### config.mk
export PLATFORM = asap7
export DESIGN_NAME = data_memory_arbiter
export DESIGN_NICKNAME = d
export VERILOG_FILES = /design/src/rtl/dm_arb_pkg.sv /design/src/rtl/dm_arb_pick.sv /design/src/rtl/data_memory_arbiter.sv
export SDC_FILE = /design/constraint.sdc
export NUM_CORES = 1
export LEC_CHECK = 0
export BUFFER_PORTS_ARGS = -buffer_cell BUFx2_ASAP7_75t_R
export CORE_MARGIN = 1.2
export CORE_UTILIZATION = 40
export CORNER = WC
export CTS_BUF_LIST = BUFx16f_ASAP7_75t_R
export CTS_CLUSTER_SIZE = 20
export DETAILED_ROUTE_END_ITERATION = 16
export GPL_ROUTABILITY_DRIVEN = 0
export PLACE_DENSITY = 0.67
export SETUP_SLACK_MARGIN = 15.0
export SLEW_MARGIN = 20
export SYNTH_ARGS = -nofsm -noshare
export SYNTH_HDL_FRONTEND = slang
export SYNTH_SLANG_ARGS = --single-unit
### constraint.sdc
# times in ps, capacitances in fF
create_clock -name Clk -period 365 [get_ports Clk]
set_input_delay 0 -clock Clk [delete_from_list [all_inputs] [get_ports Clk]]
set_output_delay 0 -clock Clk [all_outputs]
set_load 2 [all_outputs]
### src/rtl/dm_arb_pkg.sv
// Shared types and default widths for the data-memory arbiter.
package dm_arb_pkg;

  localparam int unsigned DefaultAw = 10;
  localparam int unsigned DefaultDw = 32;

  typedef enum logic [1:0] {
    IDLE,
    ISSUE,
    RESP
  } state_t;

endpackage

### src/rtl/dm_arb_pick.sv
// Two-way winner select: A wins unless only B requests, or both request and ptr favours B.
module dm_arb_pick (
  input  logic ReqA,
  input  logic ReqB,
  input  logic ptr,
  output logic pick_b
);

  always_comb begin
    pick_b = ReqB & (~ReqA | ptr);
  end

endmodule

### src/rtl/data_memory_arbiter.sv
// Two-requester single-port data-memory arbiter: IDLE/ISSUE/RESP, one access per 2 cycles.
// Define ARB_ROUND_ROBIN_EN for round-robin between A and B; default is fixed priority to A.
module data_memory_arbiter
  import dm_arb_pkg::*;
#(
  parameter int unsigned AW = DefaultAw,
  parameter int unsigned DW = DefaultDw
) (
  input  logic          Clk,
  input  logic          Rst_n,
  input  logic          ReqA,
  input  logic          WriteA,
  input  logic [AW-1:0] AddrA,
  input  logic [DW-1:0] WDataA,
  output logic          GntA,
  output logic          ValidA,
  output logic [DW-1:0] RDataA,
  input  logic          ReqB,
  input  logic          WriteB,
  input  logic [AW-1:0] AddrB,
  input  logic [DW-1:0] WDataB,
  output logic          GntB,
  output logic          ValidB,
  output logic [DW-1:0] RDataB,
  output logic [AW-1:0] MemAddress,
  output logic [DW-1:0] MemWriteData,
  output logic          MemWrite,
  output logic          MemRead,
  input  logic [DW-1:0] MemReadData,
  output logic          Busy
);

  state_t        state_q;
  logic          win_b_q;
  logic          wr_q;
  logic          ptr;
  logic          pick_b;
  logic          arb;
  logic          sel_write;
  logic [AW-1:0] sel_addr;
  logic [DW-1:0] sel_wdata;

`ifdef ARB_ROUND_ROBIN_EN
  // ptr_q set means B is favoured on the next contested grant.
  logic ptr_q;

  always_ff @(posedge Clk or negedge Rst_n) begin
    if (!Rst_n) begin
      ptr_q <= 1'b0;
    end else if (arb) begin
      ptr_q <= ~pick_b;
    end
  end

  assign ptr = ptr_q;
`else
  assign ptr = 1'b0;
`endif

  dm_arb_pick u_pick (
    .ReqA  (ReqA),
    .ReqB  (ReqB),
    .ptr   (ptr),
    .pick_b(pick_b)
  );

  always_comb begin
    arb       = (state_q != ISSUE) && (ReqA || ReqB);
    sel_write = pick_b ? WriteB : WriteA;
    sel_addr  = pick_b ? AddrB : AddrA;
    sel_wdata = pick_b ? WDataB : WDataA;
    Busy      = (state_q != IDLE);
  end

  always_ff @(posedge Clk or negedge Rst_n) begin
    if (!Rst_n) begin
      state_q      <= IDLE;
      win_b_q      <= 1'b0;
      wr_q         <= 1'b0;
      GntA         <= 1'b0;
      GntB         <= 1'b0;
      ValidA       <= 1'b0;
      ValidB       <= 1'b0;
      RDataA       <= '0;
      RDataB       <= '0;
      MemAddress   <= '0;
      MemWriteData <= '0;
      MemWrite     <= 1'b0;
      MemRead      <= 1'b0;
    end else begin
      GntA   <= 1'b0;
      GntB   <= 1'b0;
      ValidA <= 1'b0;
      ValidB <= 1'b0;
      case (state_q)
        ISSUE: begin
          MemWrite <= 1'b0;
          MemRead  <= 1'b0;
          state_q  <= RESP;
        end
        RESP: begin
          // A write echoes its own data since memory read data is undefined for writes.
          if (win_b_q) begin
            ValidB <= 1'b1;
            RDataB <= wr_q ? MemWriteData : MemReadData;
          end else begin
            ValidA <= 1'b1;
            RDataA <= wr_q ? MemWriteData : MemReadData;
          end
          state_q <= IDLE;
        end
        default: state_q <= IDLE;
      endcase
      if (arb) begin
        win_b_q      <= pick_b;
        wr_q         <= sel_write;
        MemAddress   <= sel_addr;
        MemWriteData <= sel_wdata;
        MemWrite     <= sel_write;
        MemRead      <= ~sel_write;
        GntA         <= ~pick_b;
        GntB         <= pick_b;
        state_q      <= ISSUE;
      end
    end
  end

endmodule

### asap7_excerpts/config.mk
# Excerpt of asap7/config.mk
# The design's config.mk overrides what is set with ?=.
export DONT_USE_CELLS          = *x1p*_ASAP7* *xp*_ASAP7*
export DONT_USE_CELLS          += SDF* ICG*
export IO_PLACER_H             ?= M4
export IO_PLACER_V             ?= M5
export PLACE_DENSITY ?= 0.60
export MIN_ROUTING_LAYER       ?= M2
export MIN_CLK_ROUTING_LAYER   ?= M4
export MAX_ROUTING_LAYER       ?= M7
### asap7_excerpts/tech.lef
# Excerpt of asap7/lef/asap7_tech_1x_201209.lef
LAYER M1
  TYPE ROUTING ;
  DIRECTION VERTICAL ;
  PITCH 0.036 ;
  WIDTH 0.018 ;
END M1
LAYER M2
  TYPE ROUTING ;
  DIRECTION HORIZONTAL ;
  WIDTH 0.018 ;
  PITCH 0.045 0.036 ;
END M2
LAYER M3
  TYPE ROUTING ;
  DIRECTION VERTICAL ;
  PITCH 0.036 ;
  WIDTH 0.018 ;
END M3
LAYER M4
  TYPE ROUTING ;
  DIRECTION HORIZONTAL ;
  PITCH 0.048 ;
  WIDTH 0.024 ;
END M4
LAYER M5
  TYPE ROUTING ;
  DIRECTION VERTICAL ;
  PITCH 0.048 ;
  WIDTH 0.024 ;
END M5
LAYER M6
  TYPE ROUTING ;
  DIRECTION HORIZONTAL ;
  PITCH 0.064 ;
  WIDTH 0.032 ;
END M6
LAYER M7
  TYPE ROUTING ;
  DIRECTION VERTICAL ;
  PITCH 0.064 ;
  WIDTH 0.032 ;
  TYPE ROUTING ;
  DIRECTION VERTICAL ;
END M7
# Excerpt of asap7/lef/asap7sc7p5t_28_R_1x_220121a.lef
SITE asap7sc7p5t
  CLASS CORE ;
  SIZE 0.054 BY 0.270 ;
END asap7sc7p5t
### asap7_excerpts/setRC.tcl
# Excerpt of asap7/setRC.tcl
# kohm/um and fF/um, for estimates until the routed wires are extracted.
set_layer_rc -layer M2 -resistance 4.62311E-02 -capacitance 1.84542E-01
set_layer_rc -layer M3 -resistance 3.63251E-02 -capacitance 1.53955E-01
set_layer_rc -layer M4 -resistance 2.03083E-02 -capacitance 1.89434E-01
set_layer_rc -layer M5 -resistance 1.93005E-02 -capacitance 1.71593E-01
set_layer_rc -layer M6 -resistance 1.18619E-02 -capacitance 1.76146E-01
set_layer_rc -layer M7 -resistance 1.25311E-02 -capacitance 1.47030E-01
set_wire_rc -signal -resistance 3.23151E-02 -capacitance 1.73323E-01
set_wire_rc -clock -resistance 5.13971E-02 -capacitance 1.44549E-01
### asap7_excerpts/cells.lib
/* An excerpt, not the whole library; the values are those that the flow read. Cells: for some kinds
   of gate, the type with the most instances after synthesis of run 1. Some cells of the worst setup
   path after layout of run 1 are included. Delay tables are given for some arcs of that path, cut
   to the rows and columns near its slews and loads. Where several tables fit an arc's edges, the
   slowest sets its delay; tables that set no delay on this path are left out. All files have the
   units and conditions of the first. Other cells, attributes and tables are omitted. */
/* asap7/lib/NLDM/asap7sc7p5t_AO_RVT_SS_nldm_211120.lib.gz */
library (asap7sc7p5t_AO_RVT_SS_nldm_211120) {
  delay_model : table_lookup;
  capacitive_load_unit (1,ff);
  leakage_power_unit : "1pW";
  time_unit : "1ps";
  voltage_unit : "1V";
  input_threshold_pct_fall : 50;
  input_threshold_pct_rise : 50;
  nom_temperature : 100;
  nom_voltage : 0.63;
  output_threshold_pct_fall : 50;
  output_threshold_pct_rise : 50;
  slew_lower_threshold_pct_fall : 10;
  slew_lower_threshold_pct_rise : 10;
  slew_upper_threshold_pct_fall : 90;
  slew_upper_threshold_pct_rise : 90;
  operating_conditions (PVT_0P63V_100C) {
    process : 1;
    temperature : 100;
    voltage : 0.63;
  }
  lu_table_template (delay_template_7x7_x1) {
    variable_1 : input_net_transition;
    variable_2 : total_output_net_capacitance;
  }
  cell (AO21x2_ASAP7_75t_R) {
    area : 0.10206;
    pin (Y) {
      direction : output;
      function : "(A1 * A2) + (B)";
      timing () {
        related_pin : "B";
        timing_sense : positive_unate;
        timing_type : combinational;
        when : "(!A1 * A2)";
        cell_fall (delay_template_7x7_x1) {
          index_1 ("5, 10, 20");
          index_2 ("1.44, 2.88, 5.76");
          values ( \
            "38.4399, 43.774, 52.4978", \
            "39.7375, 45.0613, 53.7826", \
            "42.0918, 47.4237, 56.1538" \
          );
        }
      }
    }
    pin (A1) {
      direction : input;
      capacitance : 0.514953;
    }
    pin (A2) {
      direction : input;
      capacitance : 0.529686;
    }
    pin (B) {
      direction : input;
      capacitance : 0.530288;
    }
  }
  cell (AOI21x1_ASAP7_75t_R) {
    area : 0.11664;
    leakage_power () {
      value : 1808.77;
    }
    pin (Y) {
      direction : output;
      function : "(!A1 * !B) + (!A2 * !B)";
      timing () {
        related_pin : "A2";
        timing_sense : negative_unate;
        timing_type : combinational;
        cell_rise (delay_template_7x7_x1) {
          index_1 ("10, 20, 40, 80");
          index_2 ("0.36, 0.72");
          values ( \
            "13.9075, 16.2542", \
            "16.424, 18.8221", \
            "19.9613, 22.8421", \
            "24.6821, 28.2825" \
          );
        }
      }
    }
    pin (A1) {
      direction : input;
      capacitance : 1.02945;
    }
    pin (A2) {
      direction : input;
      capacitance : 0.885352;
    }
    pin (B) {
      direction : input;
      capacitance : 1.06635;
    }
  }
}
/* asap7/lib/NLDM/asap7sc7p5t_INVBUF_RVT_SS_nldm_220122.lib.gz */
library (asap7sc7p5t_INVBUF_RVT_SS_nldm_211120) {
  lu_table_template (delay_template_7x7_x1) {
    variable_1 : input_net_transition;
    variable_2 : total_output_net_capacitance;
  }
  cell (BUFx2_ASAP7_75t_R) {
    area : 0.0729;
    pin (Y) {
      direction : output;
      function : "A";
      timing () {
        related_pin : "A";
        timing_sense : positive_unate;
        timing_type : combinational;
        cell_fall (delay_template_7x7_x1) {
          index_1 ("20, 40, 80");
          index_2 ("1.44, 2.88, 5.76");
          values ( \
            "32.9584, 37.607, 45.5072", \
            "39.9892, 44.6455, 52.5143", \
            "51.0861, 56.051, 64.2226" \
          );
        }
      }
    }
    pin (A) {
      direction : input;
      capacitance : 0.5065;
    }
  }
  cell (INVx1_ASAP7_75t_R) {
    area : 0.04374;
    leakage_power () {
      value : 707.158;
    }
    pin (Y) {
      direction : output;
      function : "!A";
    }
    pin (A) {
      direction : input;
      capacitance : 0.578766;
    }
  }
  cell (INVx4_ASAP7_75t_R) {
    area : 0.08748;
    pin (Y) {
      direction : output;
      function : "!A";
      timing () {
        related_pin : "A";
        timing_sense : negative_unate;
        timing_type : combinational;
        cell_fall (delay_template_7x7_x1) {
          index_1 ("40, 80, 160");
          index_2 ("2.88, 5.76");
          values ( \
            "17.1784, 22.9865", \
            "23.169, 31.2518", \
            "31.1597, 42.3885" \
          );
        }
      }
    }
    pin (A) {
      direction : input;
      capacitance : 2.17094;
    }
  }
}
/* asap7/lib/NLDM/asap7sc7p5t_OA_RVT_SS_nldm_211120.lib.gz */
library (asap7sc7p5t_OA_RVT_SS_nldm_211120) {
  cell (OA21x2_ASAP7_75t_R) {
    area : 0.10206;
    leakage_power () {
      value : 2495.68;
    }
    pin (Y) {
      direction : output;
      function : "(A1 * B) + (A2 * B)";
    }
    pin (A1) {
      direction : input;
      capacitance : 0.513005;
    }
    pin (A2) {
      direction : input;
      capacitance : 0.542924;
    }
    pin (B) {
      direction : input;
      capacitance : 0.531608;
    }
  }
}
/* asap7/lib/NLDM/asap7sc7p5t_SEQ_RVT_SS_nldm_220123.lib */
library (asap7sc7p5t_SEQ_RVT_SS_nldm_220123) {
  lu_table_template (delay_template_7x7) {
    variable_1 : input_net_transition;
    variable_2 : total_output_net_capacitance;
  }
  cell (DFFASRHQNx1_ASAP7_75t_R) {
    area : 0.37908;
    leakage_power () {
      value : 4004.39;
    }
    pin (QN) {
      direction : output;
      function : "IQN";
      timing () {
        related_pin : "CLK";
        timing_sense : non_unate;
        timing_type : rising_edge;
        cell_fall (delay_template_7x7) {
          index_1 ("10, 20");
          index_2 ("2.88, 5.76");
          values ( \
            "105.75, 126.286", \
            "109.433, 129.978" \
          );
        }
      }
    }
    pin (CLK) {
      direction : input;
      capacitance : 0.433982;
    }
    pin (D) {
      direction : input;
      capacitance : 0.527811;
    }
    pin (RESETN) {
      direction : input;
      capacitance : 0.704025;
    }
    pin (SETN) {
      direction : input;
      capacitance : 1.02641;
    }
    ff (IQN,IQNN) {
      clear : "!SETN";
      clocked_on : "CLK";
      next_state : "!D";
      preset : "!RESETN";
    }
  }
}
/* asap7/lib/NLDM/asap7sc7p5t_SIMPLE_RVT_SS_nldm_211120.lib.gz */
library (asap7sc7p5t_SIMPLE_RVT_SS_nldm_211120) {
  lu_table_template (delay_template_7x7_x1) {
    variable_1 : input_net_transition;
    variable_2 : total_output_net_capacitance;
  }
  cell (NAND2x2_ASAP7_75t_R) {
    area : 0.1458;
    pin (Y) {
      direction : output;
      function : "(!A) + (!B)";
      timing () {
        related_pin : "A";
        timing_sense : negative_unate;
        timing_type : combinational;
        cell_rise (delay_template_7x7_x1) {
          index_1 ("20, 40, 80");
          index_2 ("2.88, 5.76");
          values ( \
            "24.9434, 34.3372", \
            "32.4294, 42.0363", \
            "43.7543, 56.1302" \
          );
        }
      }
    }
    pin (A) {
      direction : input;
      capacitance : 1.79122;
    }
    pin (B) {
      direction : input;
      capacitance : 1.91095;
    }
  }
  cell (OR2x2_ASAP7_75t_R) {
    area : 0.08748;
    leakage_power () {
      value : 1874.86;
    }
    pin (Y) {
      direction : output;
      function : "(A) + (B)";
    }
    pin (A) {
      direction : input;
      capacitance : 0.473034;
    }
    pin (B) {
      direction : input;
      capacitance : 0.486821;
    }
  }
}
Cells and area after synthesis of run 1, for the excerpt's cell types
Cells by type
  INVx1: number 159, total area 6.955 um^2
  DFFASRHQNx1: number 116, total area 43.973 um^2
  OA21x2: number 65, total area 6.634 um^2
  OR2x2: number 65, total area 5.686 um^2
  AOI21x1: number 43, total area 5.016 um^2
  BUFx2: number 30, total area 2.187 um^2
  NAND2x2: number 1, total area 0.146 um^2
  AO21x2: number 1, total area 0.102 um^2
  INVx4: number 1, total area 0.087 um^2
  types not in the excerpt (16): number 171, total area 16.723 um^2
  total: number 652, total area 87.509 um^2

Slew, load and delay along the final worst setup path of run 1
Loads are pin plus wire capacitance. Wire resistance can move a delay away from a plain table lookup.
Launch
  path type: reg2reg
  launch clock arrival: 83.2 ps
Arcs
  DFFASRHQNx1: timing arc CLK -> QN, edge in and out rise -> fall, wire delay to the input 0.0 ps, input transition 16.3 ps, output load 3.10 fF, cell delay 109.6 ps, arrival at the output 192.8 ps
  NAND2x2: timing arc A -> Y, edge in and out fall -> rise, wire delay to the input 0.3 ps, input transition 62.7 ps, output load 3.00 fF, cell delay 39.3 ps, arrival at the output 232.3 ps
  INVx4: timing arc A -> Y, edge in and out rise -> fall, wire delay to the input 0.2 ps, input transition 42.9 ps, output load 1.36 fF, cell delay 14.4 ps, arrival at the output 247.0 ps
  AO21x2: timing arc B -> Y, edge in and out fall -> fall, wire delay to the input 0.1 ps, input transition 14.0 ps, output load 3.21 fF, cell delay 46.9 ps, arrival at the output 294.0 ps
  BUFx2: timing arc A -> Y, edge in and out fall -> fall, wire delay to the input 0.2 ps, input transition 27.0 ps, output load 5.01 fF, cell delay 45.6 ps, arrival at the output 339.9 ps
  BUFx16f: timing arc A -> Y, edge in and out fall -> fall, wire delay to the input 0.4 ps, input transition 33.6 ps, output load 24.70 fF, cell delay 41.9 ps, arrival at the output 382.1 ps
  AOI21x1: timing arc A2 -> Y, edge in and out fall -> rise, wire delay to the input 7.9 ps, input transition 38.8 ps, output load 0.64 fF, cell delay 22.0 ps, arrival at the output 412.1 ps
End of the path
  data arrival time: 412.1 ps
  required time: 407.8 ps
  setup slack: -4.3 ps

==> impl_metrics.csv, run 1 <==
group,metric,value,unit
synthesis,syn_area_per_cell,0.134,um2
sta,report.final.slew_viol_count,0,
power_and_ir_drop,pwr-share-comb,47.5,%
layout,layout.cells.most_common_list,"354 x BUFx2_ASAP7_75t_R, 157 x INVx1_ASAP7_75t_R, 116 x DFFASRHQNx1_ASAP7_75t_R, 116 x TIEHIx1_ASAP7_75t_R",
grt,globalRouteOverflowTotal,0,
drt,drt-m2-wl,901,um
status,violations,"negative hold slack, negative setup slack",
worst_setup_path,timing.critical_path.from,"state_q[1]$_DFF_PN0_",
worst_setup_path,slowest_stage,"DFFASRHQNx1_ASAP7_75t_R",
synthesis,postSynthCellCount,652,
drt,ant_nets,0,
synthesis,synth_simple_gate_area_share,14.8,%
layout,final_layout_size_suffix_gt1_share,52.1,%
power_and_ir_drop,totalPowerFinal,0.00199,W
worst_hold_path,min_delay_path_depth,5,
synthesis,synth_largest_type_area_fraction,50.2,%
floorplan,die_h,17.2,um
power_and_ir_drop,sequentialPowerShare,31.4,%
floorplan,floorplan.core_area,215,um2
sta,post-route-min-period,369,ps
worst_setup_path,worstSetupPathType,"reg -> reg",
power_and_ir_drop,powerDensity,15400,mW/mm2
sta,relSlewSlack,54.5,%
place,post-place-cells,1092,
sta,layout_worst_path_cycle_share,101,%
clock_network,cts_made_buffers,17,
layout,leading_cell_type_in_the_layout_fill_and_taps_excluded,"BUFx2_ASAP7_75t_R",
grt,grt_pass1_wl,3.71,mm
sta,grt_setup_unrepaired,"yes",
layout,finish.net_count,1251,
sta,timing.hold.ws,-0.00470,ps
sta,postLayoutSetupSlackWorst,-4.32,ps
floorplan,row_count,54,
drt,routed-wl-m3,1.15,mm
drt,drc,0,
drt,wl_m4,273,um
worst_setup_path,worst-path-max-fanout,22,
synthesis,ys.warnings.count,1,
place,buffer_ports.inserted,234,
power_and_ir_drop,total_leakage_power,1290,nW
worst_hold_path,hold_path.class,"in -> reg",
worst_setup_path,worst_ep_required_time,408,ps
synthesis,yosysTopAreaCell,"DFFASRHQNx1_ASAP7_75t_R",
power_and_ir_drop,p_int,0.00127,W
power_and_ir_drop,power.share.clock,21.2,%
clock_network,cts_root_buf,"BUFx16f_ASAP7_75t_R",
layout,ant_diodes,0,
worst_setup_path,worst-r2r-cell-count,6,
worst_setup_path,endpoint_kind,"flip-flop",
clock_network,clock_tree.buffer_depth,2,
floorplan,die_x,17.2,um
floorplan,fp.dieArea,295,um2
floorplan,ioPinCount,235,
synthesis,synth_cell_type_count,25,
floorplan,initial_utilization,40.7,%
clock_network,cts_max_level,4,
layout,areaGrowthSynthToFinish,47.5,%
sta,setup_viol,22,
clock_network,cts_num_sinks,116,
status,outcome,"finished with violations",
power_and_ir_drop,switching_share,36.3,%
worst_setup_path,worstSetupStartpointType,"flip-flop",
synthesis,synth_comb_area_leader,"compound AO/OA/AOI/OAI gates",
place,dp_hpwl,1.74,mm
sta,fmax,2710,MHz
synthesis,yosys-top-cells-area,"DFFASRHQNx1_ASAP7_75t_R 50%, INVx1_ASAP7_75t_R 7.9%, OA21x2_ASAP7_75t_R 7.6%, OR2x2_ASAP7_75t_R 6.5%, AOI21x1_ASAP7_75t_R 5.7%",
drt,vias,7557,
synthesis,post_synth_xor_area_fraction,0,%
drt,routed_via_density,6.05,
grt,globalRouteTotalUtil,9.99,%
drt,wl,2.48,mm
layout,finish.cell_count_without_fillers,1250,
grt,first_global_vias,7012,
sta,timing_worst_slew_pin_value,146,ps
worst_setup_path,worst_r2r_startpoint,"state_q[1]$_DFF_PN0_",
synthesis,synth_area,87.5,um2
worst_hold_path,hold_path.startpoint,"AddrB[0]",
synthesis,synth_sequential_area_ratio,50.2,%
run,max_cap_viol_count,0,
clock_network,cts_tree,"built",
clock_network,clkTransAtPathRegs,17,ps
power_and_ir_drop,power.net_switching,0.000723,W
sta,hold_violations_final,2,
synthesis,synth_compound_gate_area_share,22.7,%
drt,routed_wire_length_per_instance,1.98,um
synthesis,synthAdderAreaFrac,0,%
sta,skew,10.1,ps
drt,drt-pass1-iter-count,4,
worst_setup_path,crit_arrival,412,ps
worst_setup_path,critical_path.cell_chain,"NAND2x2 -> INVx4 -> AO21x2 -> BUFx2 -> BUFx16f -> AOI21x1",
power_and_ir_drop,ir_worst_vdd,5.34,mV
worst_setup_path,cpPeakStageDelay,110,ps
synthesis,ys_seq_elements,116,
drt,dr.first_iter.drc_count,134,
grt,grt_max_degree,58,
clock_network,insertion_delay,85,ps
[per-stage QoR]
| step | TNS, ps | area, um2 | util (%) | setup WS (ps) | hold slack (ps) |
|---|---|---|---|---|---|
| after floorplan | -266 | 92.6 | - | -7.55 | -28.2 |
| after global placement | 0 | 112 | 52.0 | 4.90 | 33.1 |
| after detailed placement | -2.33 | 112 | 52.0 | -1.29 | 34.3 |
| after CTS | 0 | 128 | 59.5 | 4.39 | 0.00978 |
| after global routing | -398 | 129 | 60.1 | -11.9 | 0.169 |
| final | -42.2 | 129 | 60.1 | -4.32 | -0.00470 |
[flip-flops by register name, summed over array words and instances (netlist names)]
name / flops
ValidA: 1
RDataA: 32
GntB: 1
win_b_q: 1
ValidB: 1
MemRead: 1
state_q: 2
wr_q: 1
MemAddress: 10
GntA: 1
MemWriteData: 32
RDataB: 32
MemWrite: 1
[layer usage]
layer | share of wire [%] | global-route usage [%] | up-vias
M1 | - | - | 2837
M2 | 36 | 22.5 | 4007
M3 | 46 | 18.8 | 570
M4 | 11 | 3.56 | 143
M5 | 6.3 | 4.53 | 0
M6 | 0 | 0 | 0
M7 | 0 | 0 | -
[worst max-delay path: cells and delay by family, from the launching register on]
| family | cells | cell delay, ps |
|---|---|---|
| and+or+nand+nor | 1 | 39 |
| AOI/OAI and AO/OA | 2 | 69 |
| DFF | 1 | 110 |
| buffers and inverters | 3 | 102 |
[cell usage after synthesis]
cell type,count
BUFx12f_ASAP7_75t_R,2
DFFASRHQNx1_ASAP7_75t_R,116
AND2x2_ASAP7_75t_R,2
INVx6_ASAP7_75t_R,1
OA21x2_ASAP7_75t_R,65
AO21x1_ASAP7_75t_R,34
AO21x2_ASAP7_75t_R,1
OR3x1_ASAP7_75t_R,2
OA211x2_ASAP7_75t_R,42
BUFx2_ASAP7_75t_R,30
NOR2x1_ASAP7_75t_R,32
NAND2x2_ASAP7_75t_R,1
INVx2_ASAP7_75t_R,1
OAI21x1_ASAP7_75t_R,1
OR2x2_ASAP7_75t_R,65
INVx4_ASAP7_75t_R,1
BUFx6f_ASAP7_75t_R,3
AO22x1_ASAP7_75t_R,1
INVx3_ASAP7_75t_R,1
NAND2x1_ASAP7_75t_R,43
INVx1_ASAP7_75t_R,159
TIEHIx1_ASAP7_75t_R,1
BUFx3_ASAP7_75t_R,3
AND3x1_ASAP7_75t_R,2
AOI21x1_ASAP7_75t_R,43
[power groups by stage]
stage          sequential, W  combinational [W]  clock [W]
2_1_floorplan       0.000612           0.000652          0
3_3_place_gp        0.000628           0.000892          0
3_5_place_dp        0.000629           0.000897          0
4_1_cts             0.000625           0.000943   0.000424
5_1_grt             0.000635           0.000996   0.000437
6_report            0.000625           0.000946   0.000422
[cell type report]
class | instances | area [um2]
fill | 1131 | 85.8
sequential | 116 | 44.0
multi-input combinational | 334 | 32.8
timing repair buffer | 376 | 29.0
inverter | 163 | 7.35
clock buffer | 17 | 5.45
tie | 116 | 5.07
tap | 108 | 3.15
clock inverter | 15 | 1.72
timing repair inverter | 5 | 0.539
[path summary, 6_finish.rpt]
kind | end | slack (ps)
max in group asynchronous | MemAddress[4]$_DFFE_PN0P_ | 291
worst max register to register | MemWriteData[28]$_DFFE_PN0P_ | -4
worst min register to register | MemAddress[0]$_DFFE_PN0P_ | 84
min in group asynchronous | MemWriteData[21]$_DFFE_PN0P_ | 2
worst min-delay path | MemAddress[0]$_DFFE_PN0P_ | -0.005
worst max-delay path | MemWriteData[28]$_DFFE_PN0P_ | -4
[cells by family (layout without fill, tap and decap cells)]
logic type / count (synthesis) / after routing
buf+inv: 201 / 576
compound gates: 187 / 187
simple gates: 147 / 147
flops: 116 / 116
other cells: 1 / 116
[timing repair]
| item | in CTS | in global routing |
|---|---|---|
| pin swaps | 2 | 6 |
| setup buffers | 5 | 1 |
| endpoints found under the hold margin | 104 | 12 |
| setup endpoints to repair | 65 | 94 |
| cloned | 6 | 0 |
| hold buffers | 101 | 13 |
Note: power is estimated with default switching activity, not from simulation.
==> run 2: changes to the inputs <==
--- a/config.mk
+++ b/config.mk
@@ -5,15 +5,17 @@
 export SDC_FILE = /design/constraint.sdc
 export NUM_CORES = 1
 export LEC_CHECK = 0
-export BUFFER_PORTS_ARGS = -buffer_cell BUFx2_ASAP7_75t_R
+export CAP_MARGIN = 5
 export CORE_MARGIN = 1.2
 export CORE_UTILIZATION = 40
 export CORNER = WC
 export CTS_BUF_LIST = BUFx16f_ASAP7_75t_R
+export CTS_CLUSTER_DIAMETER = 8
 export CTS_CLUSTER_SIZE = 20
 export DETAILED_ROUTE_END_ITERATION = 16
+export DONT_BUFFER_PORTS = 1
 export GPL_ROUTABILITY_DRIVEN = 0
-export PLACE_DENSITY = 0.67
+export PLACE_DENSITY = 0.57
 export SETUP_SLACK_MARGIN = 15.0
 export SLEW_MARGIN = 20
 export SYNTH_ARGS = -nofsm -noshare
==> run 2 against run 1 <==
Net effect: critical path type unchanged; sequential cell count unchanged; register-to-register slack worse by 8 ps; critical path depth down 1; fmax down 2.0%; largest cell class unchanged; cell area down 7.2%; cell count down 9.7%; clock skew down 2.9 ps; critical endpoint is now MemWriteData[14]$_DFFE_PN0P_; the flow finishes with violations (negative setup slack).
==> impl_metrics.csv, run 2 (synthesis gave the netlist of run 1 again) <==
group,metric,value,unit
status,outcome,"finished with violations",
status,violations,"negative setup slack",
worst_setup_path,worst_r2r_startpoint,"state_q[1]$_DFF_PN0_",
drt,routed_wire_length_per_instance,2.14,um
sta,setup_viol,45,
floorplan,fp.dieArea,295,um2
worst_setup_path,timing.critical_path.to,"MemWriteData[14]$_DFFE_PN0P_",
grt,globalRouteOverflowTotal,0,
layout,largest_registers,"MemWriteData: 32 flops, RDataA: 32 flops, RDataB: 32 flops",
floorplan,initial_utilization,40.7,%
worst_setup_path,r2r_setup_slack,-12,ps
place,buffer_ports.inserted,0,
power_and_ir_drop,power.share.clock,22.5,%
sta,post-route-min-period,377,ps
worst_setup_path,worstSetupStartpointType,"flip-flop",
power_and_ir_drop,p_int,0.00115,W
sta,skew,7.19,ps
clock_network,cts_max_level,4,
drt,wl,2.42,mm
grt,busiest_layer,"M3",
floorplan,floorplan.core_area,215,um2
sta,timing.hold.ws,0.506,ps
worst_setup_path,endpoint_kind,"flip-flop",
floorplan,row_count,54,
layout,final_layout_size_suffix_gt1_share,46.3,%
drt,ant_nets,0,
worst_setup_path,regToRegEndpoint,"MemWriteData[14]$_DFFE_PN0P_",
worst_setup_path,worst_ep_required_time,408,ps
sta,report.final.slew_viol_count,0,
clock_network,cts_tree,"built",
worst_setup_path,worst-path-max-fanout,23,
drt,dr.first_iter.drc_count,144,
sta,layout_worst_path_cycle_share,103,%
clock_network,clkTransAtPathRegs,17,ps
worst_setup_path,crit_arrival,420,ps
layout,ant_diodes,0,
drt,routed_via_density,6.33,
sta,hold_violations_final,0,
drt,drc,0,
place,standard_cell_area_after_detailed_placement,93.8,um2
clock_network,insertion_delay,82,ps
power_and_ir_drop,pwr-share-comb,43.5,%
sta,relSlewSlack,30.6,%
worst_hold_path,hold_path.class,"in -> reg",
grt,m3_use_gr,18.7,%
drt,drt-pass1-iter-count,4,
grt,grt.m2_usage,18.6,%
run,max_cap_viol_count,0,
layout,leading_cell_type_in_the_layout_fill_and_taps_excluded,"BUFx2_ASAP7_75t_R",
power_and_ir_drop,power.net_switching,0.000674,W
sta,grt_setup_unrepaired,"yes",
grt,globalRouteTotalUtil,9.20,%
floorplan,die_h,17.2,um
worst_setup_path,worstSetupPathType,"reg -> reg",
worst_setup_path,worst-r2r-cell-count,5,
power_and_ir_drop,switching_share,36.8,%
floorplan,die_x,17.2,um
clock_network,cts_root_buf,"BUFx16f_ASAP7_75t_R",
drt,vias,7143,
power_and_ir_drop,powerDensity,15300,mW/mm2
power_and_ir_drop,sequentialPowerShare,34.0,%
grt,grt_max_degree,101,
worst_setup_path,timing.critical_path.from,"state_q[1]$_DFF_PN0_",
sta,postLayoutSetupSlackWorst,-12.0,ps
layout,layout.cells.most_common_list,"236 x BUFx2_ASAP7_75t_R, 158 x INVx1_ASAP7_75t_R, 116 x DFFASRHQNx1_ASAP7_75t_R, 116 x TIEHIx1_ASAP7_75t_R",
power_and_ir_drop,ir_worst_vdd,4.70,mV
layout,areaGrowthSynthToFinish,36.9,%
grt,global_route.usage.m4,4.71,%
grt,first_global_vias,6650,
power_and_ir_drop,total_leakage_power,1200,nW
grt,grt_pass1_wl,3.47,mm
layout,post_layout_inst_area,120,um2
sta,fmax,2650,MHz
floorplan,ioPinCount,235,
layout,finish.net_count,1130,
clock_network,cts_made_buffers,17,
sta,timing_worst_slew_pin_value,222,ps
clock_network,clock_tree.buffer_depth,2,
clock_network,cts_num_sinks,116,
place,dp_hpwl,1.52,mm
power_and_ir_drop,totalPowerFinal,0.00183,W
==> run 2: power groups by stage <==
stage | Clock, W | Combinational [W] | Sequential (W)
finish | 0.000411 | 0.000797 | 0.000622
global placement | 0 | 0.000710 | 0.000625
global route | 0.000426 | 0.000840 | 0.000632
floorplan | 0 | 0.000652 | 0.000612
CTS | 0.000414 | 0.000766 | 0.000622
detailed placement | 0 | 0.000717 | 0.000625
==> run 2: worst min-delay path by stage <==
stage | end | start | slack (ps) | depth (start not counted)
2_1_floorplan | GntA$_DFF_PN0_ | Rst_n | -28 | 0
3_3_place_gp | RDataB[15]$_DFFE_PN0P_ | Rst_n | -25 | 0
3_5_place_dp | RDataB[15]$_DFFE_PN0P_ | Rst_n | -25 | 0
4_1_cts | MemWriteData[29]$_DFFE_PN0P_ | WDataB[29] | -54 | 3
5_1_grt | MemWriteData[19]$_DFFE_PN0P_ | WDataB[19] | 0.003 | 5
6_report | MemWriteData[25]$_DFFE_PN0P_ | WDataA[25] | 0.5 | 5
==> run 2: per-stage QoR <==
step,setup TNS (ps),util [%],worst slack (ps),cells
CTS,-4.81,53.1,-2.14,1064
global route,-934,55.7,-21.3,1129
finish,-300,55.7,-12.0,1129
detailed placement,0,43.7,4.26,852
global placement,0,43.7,9.57,852
floorplan,-266,-,-7.55,767
==> run 2: per-layer routing <==
layer	vias up	wire length (um)
M1	2595	-
M6	0	0
M7	-	0
M2	3855	824
M5	0	118
M3	559	1180
M4	134	296
==> run 2: timing repair <==
action	in CTS	in global routing
hold buffers	179	57
setup buffers	0	5
hold endpoints to repair	229	14
setup endpoints to repair	76	99
cloned	1	4
pin swaps	1	0
==> run 2: area by class of cell <==
cell class,count,area (um2)
fillers,1120,95.2
flip-flops and latches,116,44.0
multi-input cells,334,32.8
repair buffers,259,20.7
inverters,163,7.35
clock buffers,17,5.45
tie cells,116,5.07
well taps,108,3.15
clock inverters,15,1.14
repair inverters,1,0.102
==> run 2: critical path, stage by stage (launching register included) <==
cell and delay [ps]:
DFFASRHQNx1_ASAP7_75t_R 109, NAND2x2_ASAP7_75t_R 38, INVx4_ASAP7_75t_R 15, AO21x2_ASAP7_75t_R 63
BUFx5_ASAP7_75t_R 76, AOI21x1_ASAP7_75t_R 27
